===== config.mk =====
export PLATFORM = ihp-sg13g2
export DESIGN_NAME = clock_disp_scan_flat
export DESIGN_NICKNAME = d
export VERILOG_FILES = /design/src/rtl/clock_disp_pkg.sv /design/src/rtl/clock_disp_scan_if.sv /design/src/rtl/seg7_enc.sv /design/src/rtl/clock_disp_scan.sv /design/src/flat_wrapper.sv
export SDC_FILE = /design/constraint.sdc
export NUM_CORES = 1
export LEC_CHECK = 0
export BUFFER_PORTS_ARGS = -buffer_cell sg13g2_buf_4
export CAP_MARGIN = 40
export CORE_MARGIN = 20
export CORE_UTILIZATION = 45
export CTS_BUF_LIST = sg13g2_buf_2
export CTS_CLUSTER_SIZE = 5
export DETAILED_ROUTE_END_ITERATION = 12
export GPL_TIMING_DRIVEN = 0
export PLACE_DENSITY = 0.72
export SYNTH_ARGS = -nofsm -noshare
export SYNTH_HDL_FRONTEND = slang
export SYNTH_HIERARCHICAL = 1
export SYNTH_SLANG_ARGS = --single-unit

===== constraint.sdc =====
create_clock -name clk -period 4.4 [get_ports clk]
set_input_delay 0.88 -clock clk [delete_from_list [all_inputs] [get_ports clk]]
set_output_delay 0.88 -clock clk [all_outputs]
set_load 0.1 [all_outputs]

===== src/rtl/clock_disp_pkg.sv =====
// rtl/clock_disp_pkg.sv - shared types and segment constants for the HH:MM scan display
package clock_disp_pkg;

   typedef logic [1:0] slot_t;

   localparam logic [6:0] SEG_BLANK = 7'h00;
   localparam logic [6:0] SEG_DASH  = 7'h40;

   localparam logic [3:0] ENC_BLANK = 4'd10;
   localparam logic [3:0] ENC_DASH  = 4'd11;

   // Segment pattern for a decimal digit; bit 0 = a .. bit 6 = g
   function automatic logic [6:0] seg_of_digit(input logic [3:0] digit);
      logic [6:0] seg;
      case (digit)
         4'd0:    seg = 7'h3F;
         4'd1:    seg = 7'h06;
         4'd2:    seg = 7'h5B;
         4'd3:    seg = 7'h4F;
         4'd4:    seg = 7'h66;
         4'd5:    seg = 7'h6D;
         4'd6:    seg = 7'h7D;
         4'd7:    seg = 7'h07;
         4'd8:    seg = 7'h7F;
         4'd9:    seg = 7'h6F;
         default: seg = SEG_BLANK;
      endcase
      return seg;
   endfunction

endpackage


===== src/rtl/clock_disp_scan_if.sv =====
// rtl/clock_disp_scan_if.sv - time-of-day bus in, multiplexed 7-segment pins out
interface clock_disp_scan_if;
   logic       ena;
   logic [3:0] hours;
   logic [5:0] minutes;
   logic [5:0] seconds;
   logic       am_pm;
   logic [6:0] seg;
   logic       dp;
   logic [3:0] dig_en;

   modport master (
      output ena, hours, minutes, seconds, am_pm,
      input  seg, dp, dig_en
   );

   modport slave (
      input  ena, hours, minutes, seconds, am_pm,
      output seg, dp, dig_en
   );
endinterface


===== src/rtl/seg7_enc.sv =====
// rtl/seg7_enc.sv - combinational digit/blank/dash code to 7-segment pattern
module seg7_enc
   import clock_disp_pkg::*;
(
   input  logic [3:0] code_i,
   output logic [6:0] seg_o
);

   always_comb begin
      seg_o = SEG_BLANK;
      if (code_i == ENC_DASH) begin
         seg_o = SEG_DASH;
      end else begin
         seg_o = seg_of_digit(code_i);
      end
   end

endmodule


===== src/rtl/clock_disp_scan.sv =====
// rtl/clock_disp_scan.sv - 4-digit HH:MM scan driver; LEADING_BLANK_EN blanks a zero hour-tens digit
module clock_disp_scan
   import clock_disp_pkg::*;
#(
   parameter int SCAN_DIV  = 10000,
   parameter int BLANK_CYC = 16
) (
   input  logic              clk,
   input  logic              rst_n,
   clock_disp_scan_if.slave  bus_io
);

   localparam int            CW        = $clog2(SCAN_DIV);
   localparam logic [CW-1:0] CNT_LAST  = CW'(SCAN_DIV - 1);
   localparam logic [CW-1:0] CNT_BLANK = CW'(BLANK_CYC);

   logic [CW-1:0] cnt_q, cnt_d;
   slot_t         slot_q, slot_d;
   logic          snap;

   logic [3:0]    hr_q;
   logic [5:0]    min_q;
   logic          sec0_q;
   logic          pm_q;

   logic [6:0]    seg_q, seg_d;
   logic          dp_q, dp_d;
   logic [3:0]    dig_en_q, dig_en_d;

   logic          valid;
   logic          hr_tens;
   logic [3:0]    hr_units;
   logic [2:0]    min_tens;
   logic [5:0]    min_base;
   logic [3:0]    min_units;
   logic [3:0]    code;
   logic          dp_sel;
   logic [6:0]    enc_seg;

   // A frozen scan (ena low) also suppresses the 3->0 wrap and its snapshot
   always_comb begin
      cnt_d  = cnt_q;
      slot_d = slot_q;
      snap   = 1'b0;
      if (bus_io.ena) begin
         if (cnt_q == CNT_LAST) begin
            cnt_d  = '0;
            slot_d = slot_q + 2'd1;
            snap   = (slot_q == 2'd3);
         end else begin
            cnt_d = cnt_q + 1'b1;
         end
      end
   end

   always_ff @(posedge clk or negedge rst_n) begin
      if (!rst_n) begin
         cnt_q  <= '0;
         slot_q <= 2'd0;
         hr_q   <= 4'd12;
         min_q  <= 6'd0;
         sec0_q <= 1'b0;
         pm_q   <= 1'b0;
      end else begin
         cnt_q  <= cnt_d;
         slot_q <= slot_d;
         if (snap) begin
            hr_q   <= bus_io.hours;
            min_q  <= bus_io.minutes;
            sec0_q <= bus_io.seconds[0];
            pm_q   <= bus_io.am_pm;
         end
      end
   end

   assign valid    = (hr_q != 4'd0) && (hr_q <= 4'd12) && (min_q <= 6'd59);
   assign hr_tens  = (hr_q >= 4'd10);
   assign hr_units = hr_tens ? (hr_q - 4'd10) : hr_q;

   always_comb begin
      min_tens = 3'd0;
      min_base = 6'd0;
      if (min_q >= 6'd50) begin
         min_tens = 3'd5;
         min_base = 6'd50;
      end else if (min_q >= 6'd40) begin
         min_tens = 3'd4;
         min_base = 6'd40;
      end else if (min_q >= 6'd30) begin
         min_tens = 3'd3;
         min_base = 6'd30;
      end else if (min_q >= 6'd20) begin
         min_tens = 3'd2;
         min_base = 6'd20;
      end else if (min_q >= 6'd10) begin
         min_tens = 3'd1;
         min_base = 6'd10;
      end
   end

   assign min_units = 4'(min_q - min_base);

   always_comb begin
      code   = ENC_DASH;
      dp_sel = 1'b0;
      if (valid) begin
         case (slot_q)
            2'd0: begin
               code   = min_units;
               dp_sel = pm_q;
            end
            2'd1: code = {1'b0, min_tens};
            2'd2: begin
               code   = hr_units;
               dp_sel = ~sec0_q;
            end
            default: begin
               code = {3'b000, hr_tens};
`ifdef LEADING_BLANK_EN
               if (!hr_tens) begin
                  code = ENC_BLANK;
               end
`endif
            end
         endcase
      end
   end

   seg7_enc u_enc (
      .code_i (code),
      .seg_o  (enc_seg)
   );

   // Outputs reflect the pre-advance (slot, cnt) state, one cycle late
   always_comb begin
      seg_d    = 7'h00;
      dp_d     = 1'b0;
      dig_en_d = 4'h0;
      if (bus_io.ena) begin
         seg_d = enc_seg;
         dp_d  = dp_sel;
         if (cnt_q >= CNT_BLANK) begin
            dig_en_d = 4'(4'b0001 << slot_q);
         end
      end
   end

   always_ff @(posedge clk or negedge rst_n) begin
      if (!rst_n) begin
         seg_q    <= 7'h00;
         dp_q     <= 1'b0;
         dig_en_q <= 4'h0;
      end else begin
         seg_q    <= seg_d;
         dp_q     <= dp_d;
         dig_en_q <= dig_en_d;
      end
   end

   assign bus_io.seg    = seg_q;
   assign bus_io.dp     = dp_q;
   assign bus_io.dig_en = dig_en_q;

endmodule


===== src/flat_wrapper.sv =====
// flat-port wrapper written by rule: the top's interface ports become plain ports
module clock_disp_scan_flat import clock_disp_pkg::*;
#(
   parameter int SCAN_DIV  = 10000,
   parameter int BLANK_CYC = 16
)
  (clk, rst_n, bus_io_ena, bus_io_hours, bus_io_minutes, bus_io_seconds, bus_io_am_pm, bus_io_seg, bus_io_dp, bus_io_dig_en);
  clock_disp_scan_if bus_io_i ();
  input  logic clk;
  input  logic rst_n;
  input wire logic [$bits(bus_io_i.ena)-1:0] bus_io_ena;
  input wire logic [$bits(bus_io_i.hours)-1:0] bus_io_hours;
  input wire logic [$bits(bus_io_i.minutes)-1:0] bus_io_minutes;
  input wire logic [$bits(bus_io_i.seconds)-1:0] bus_io_seconds;
  input wire logic [$bits(bus_io_i.am_pm)-1:0] bus_io_am_pm;
  output wire logic [$bits(bus_io_i.seg)-1:0] bus_io_seg;
  output wire logic [$bits(bus_io_i.dp)-1:0] bus_io_dp;
  output wire logic [$bits(bus_io_i.dig_en)-1:0] bus_io_dig_en;
  assign bus_io_i.ena = bus_io_ena;
  assign bus_io_i.hours = bus_io_hours;
  assign bus_io_i.minutes = bus_io_minutes;
  assign bus_io_i.seconds = bus_io_seconds;
  assign bus_io_i.am_pm = bus_io_am_pm;
  assign bus_io_seg = bus_io_i.seg;
  assign bus_io_dp = bus_io_i.dp;
  assign bus_io_dig_en = bus_io_i.dig_en;
  clock_disp_scan #(.SCAN_DIV(SCAN_DIV), .BLANK_CYC(BLANK_CYC)) u_core (.clk(clk), .rst_n(rst_n), .bus_io(bus_io_i));
endmodule

==> metrics <==
starting density of the core 48.5%; DRT iter0 DRCs roughly 110; Net Count, Synth between 200 and 250; flop2flop setup slack roughly 2.5 ns; Metal4 WL approximately 180 um; number of buffers created by CTS 9; CP max FO 8; Post-Synthesis Cells 225; total negative setup slack 0 ns; Fin. Hold Viols 0; worst hold path class flip-flop to flip-flop; reg2reg start u_core/min_q[3]; DRT Wirelength approximately 6.4 mm; Unique masters post-synth 30; vias per inst 6.15; # diodes 0; slew margin rel. 87.7%; hold_buf cts 0; Core Area ~0.008 mm^2; # setup viols final 0; share of cells above drive strength 1 15.9%; Global Route Usage Sum 5.31%; Tapcells 0; gpl congestion approximately 0.50; wire per inst approximately 23 um; WP buf/inv 3; fraction of the mapped netlist area in compound gates a little over 9%; Crit. End Element flip-flop; Pre-Repair DR Iteration Count 4; Post-Place Worst Slack just over 2 ns; status finished clean; initial antenna violation count 0; CTS tree built; final period utilization ~47%; buffers added on ports 26; post-synthesis mux area share about 8.4%; post-CTS setup buffer count 0; multi-input logic area 0.00179 mm^2; fillers 455; final core utilization 55.6%; GR Util Metal2 12.6%; CTS Buffer Depth 2; CTS clk-pin slew, worst paths 0.06 ns; P&R area growth vs syn 14.7%; Max stage delay cell, worst path nand4_1; simple-gate share of the synthesized area a little under a quarter; vias in the first global route between 1500 and 2000; cell count after placement between 200 and 300; critical path class primary input to flip-flop; clk root buf buf_2; post-route worst setup slack ~2.3 ns; wire length on Metal2 slightly above 3 mm; overall via count from detail_route roughly 1700; fin nets between 200 and 300; die width ~130 um; r2r worst-path depth 13; largest family of logic cells by synthesized area simple AND/OR/NAND/NOR gates; clock skew about 0.011 ns; Leak 250 nW; H-Tree Depth 3; die area ~0.018 mm^2; Seq/Total Area, Yosys between 40% and 50%; worst path cell trace buf_4 > nand4_1 > nor4_2 > and2_2 > nand2b_2 > buf_8 > buf_1 > mux2_1; synthesized area 0.00392 mm^2; Worst-Margin Slew just over 0.3 ns; Slew Viols, Final 0; Metal4 Usage GRT 0%; worst supply voltage drop on vdd 1.06 mV; Ys Warns 5; post-route ant nets 0; wire length on Metal3 about 3.1 mm; clock latency on the worst-skew pair roughly 0.26 ns; Max Freq 481 MHz; crit path time final between 2 and 2.5 ns; # IOs 32; post-CTS sizing 0; placed cell areas ~0.0044 mm^2; grt ovf 0; Final HPWL DP approximately 4.9 mm; Site Rows 23; post-synthesis xor/xnor area fraction between 5 and 6%; crit path launch bus_io_ena; peak per-stage delay on the critical path around 0.28 ns; Reg area between 0.0015 and 0.002 mm^2; first-pass GRT wire length about 10 mm; largest net degree at the start of global routing 9; synthesized area per cell approximately 17 um^2; # DRC 0; post-route cell area around 0.0045 mm^2; GR Util Metal3 a little under a tenth; max-fanout violation count 0; max-cap violations 0; setup repair after global routing missed its margin false; reg-to-reg endpoint u_core/bus_io.seg[3]; crit path capture u_core/min_q[4]; CP startpoint kind primary input; TritonCTS Sinks 40; delay-heaviest family, CP simple AND/OR/NAND/NOR gates; Worst Path Required 4.54 ns; die height between 100 and 150 um; P per Cell Area approximately 170 mW/mm^2; Yosys reg bits 40; GRT Max-Usage Layer Metal2; WP data arrival 2.22 ns; CP Depth 8; non-filler instance count after layout about 280
[metal layers]
layer	vias to the layer above	part of all wire [%]
Metal1	902	-
Metal4	0	2.8
Metal2	770	49
Metal3	26	48
Metal5	-	0
[cell type report]
cell class                 count  share of cell area, %
buffer                        10                   2.70
clock buffer                   9                   1.81
inverter                      10                   1.21
multi-input combinational    165                   39.8
sequential                    40                   43.5
timing repair buffer          42                   11.0
[per-stage QoR]
| step | hold WS (ns) | power [mW] |
|---|---|---|
| after floorplan | 0.261 | 0.613 |
| after global placement | 0.270 | 0.641 |
| after detailed placement | 0.280 | 0.645 |
| after CTS | 0.299 | 0.756 |
| after global routing | 0.312 | 0.779 |
| final | 0.298 | 0.753 |
[worst min path at each step]
stage,start,endpoint,cells after the start
detailed placement,u_core/cnt_q[2],u_core/cnt_q[2],1
CTS,u_core/cnt_q[2],u_core/cnt_q[2],1
finish,u_core/cnt_q[12],u_core/cnt_q[12],1
global placement,u_core/cnt_q[2],u_core/cnt_q[2],1
floorplan,u_core/cnt_q[2],u_core/cnt_q[2],1
global route,u_core/cnt_q[12],u_core/cnt_q[12],1
[worst reg2reg max path, stage delays in order, from the launching register on]
cell      delay, ns
dfrbpq_1       0.25
buf_1          0.13
buf_1          0.16
nor2b_1        0.16
nor2_1         0.06
a221oi_1       0.14
o21ai_1        0.09
a21oi_1        0.14
buf_8          0.11
buf_1          0.15
or2_2          0.15
o21ai_1        0.09
a21oi_1        0.08
and2_1         0.10
[cell usage after synthesis (all sizes together)]
| master | number | area share, % |
|---|---|---|
| nand3b | 1 | 0.32 |
| nand4 | 4 | 1.1 |
| nor4 | 4 | 1.4 |
| nor3 | 7 | 1.6 |
| a22oi | 3 | 0.83 |
| a21oi | 10 | 2.3 |
| mux2 | 18 | 8.4 |
| nand2 | 12 | 2.2 |
| nor2b | 9 | 2.1 |
| nand3 | 8 | 1.8 |
| xnor2 | 12 | 4.4 |
| a21o | 4 | 1.3 |
| or4 | 2 | 0.74 |
| xor2 | 3 | 1.1 |
| and2 | 15 | 3.5 |
| and3 | 1 | 0.32 |
| nor2 | 19 | 3.5 |
| o21ai | 12 | 2.8 |
| dfrbpq | 40 | 50 |
| a221oi | 5 | 1.8 |
| nand2b | 12 | 2.9 |
| buf | 10 | 3.1 |
| inv | 10 | 1.4 |
| or2 | 4 | 0.97 |
[report_power, final]
group	internal, mW	switching, mW
combinational	0.0338	0.0460
clock	0.0402	0.0771
sequential	0.535	0.0204
total	0.609	0.143
[flip-flops by register name (all words and copies together) (netlist names), 2 cells and up]
signal / flops
u_core/bus_io.seg: 7
u_core/cnt_q: 14
u_core/hr_q: 4
u_core/min_q: 6
u_core/slot_q: 2
u_core/bus_io.dig_en: 4
[placed cells by master (no fill, tap or decap), types with 4 or more instances in the layout]
master and instances:
a21o_1 4, a21oi_1 10, a221oi_1 5, and2_1 14
buf_1 23, buf_2 9, buf_4 26, dfrbpq_1 40
inv_1 10, mux2_1 16, nand2_1 12, nand2b_1 11
nand3_1 8, nand4_1 4, nor2_1 19, nor2b_1 9
nor3_1 7, o21ai_1 12, xnor2_1 12
[kinds of logic (layout without fill, tap and decap cells)]
group                  count (synthesis)  in the layout
flip-flops                            40             40
multiplexers                          18             18
buffers and inverters                 20             71
AND/OR/NAND/NOR                       98             98
XOR/XNOR                              15             15
AO/OA/AOI/OAI                         34             34
Power figures use the tool's default switching activity.
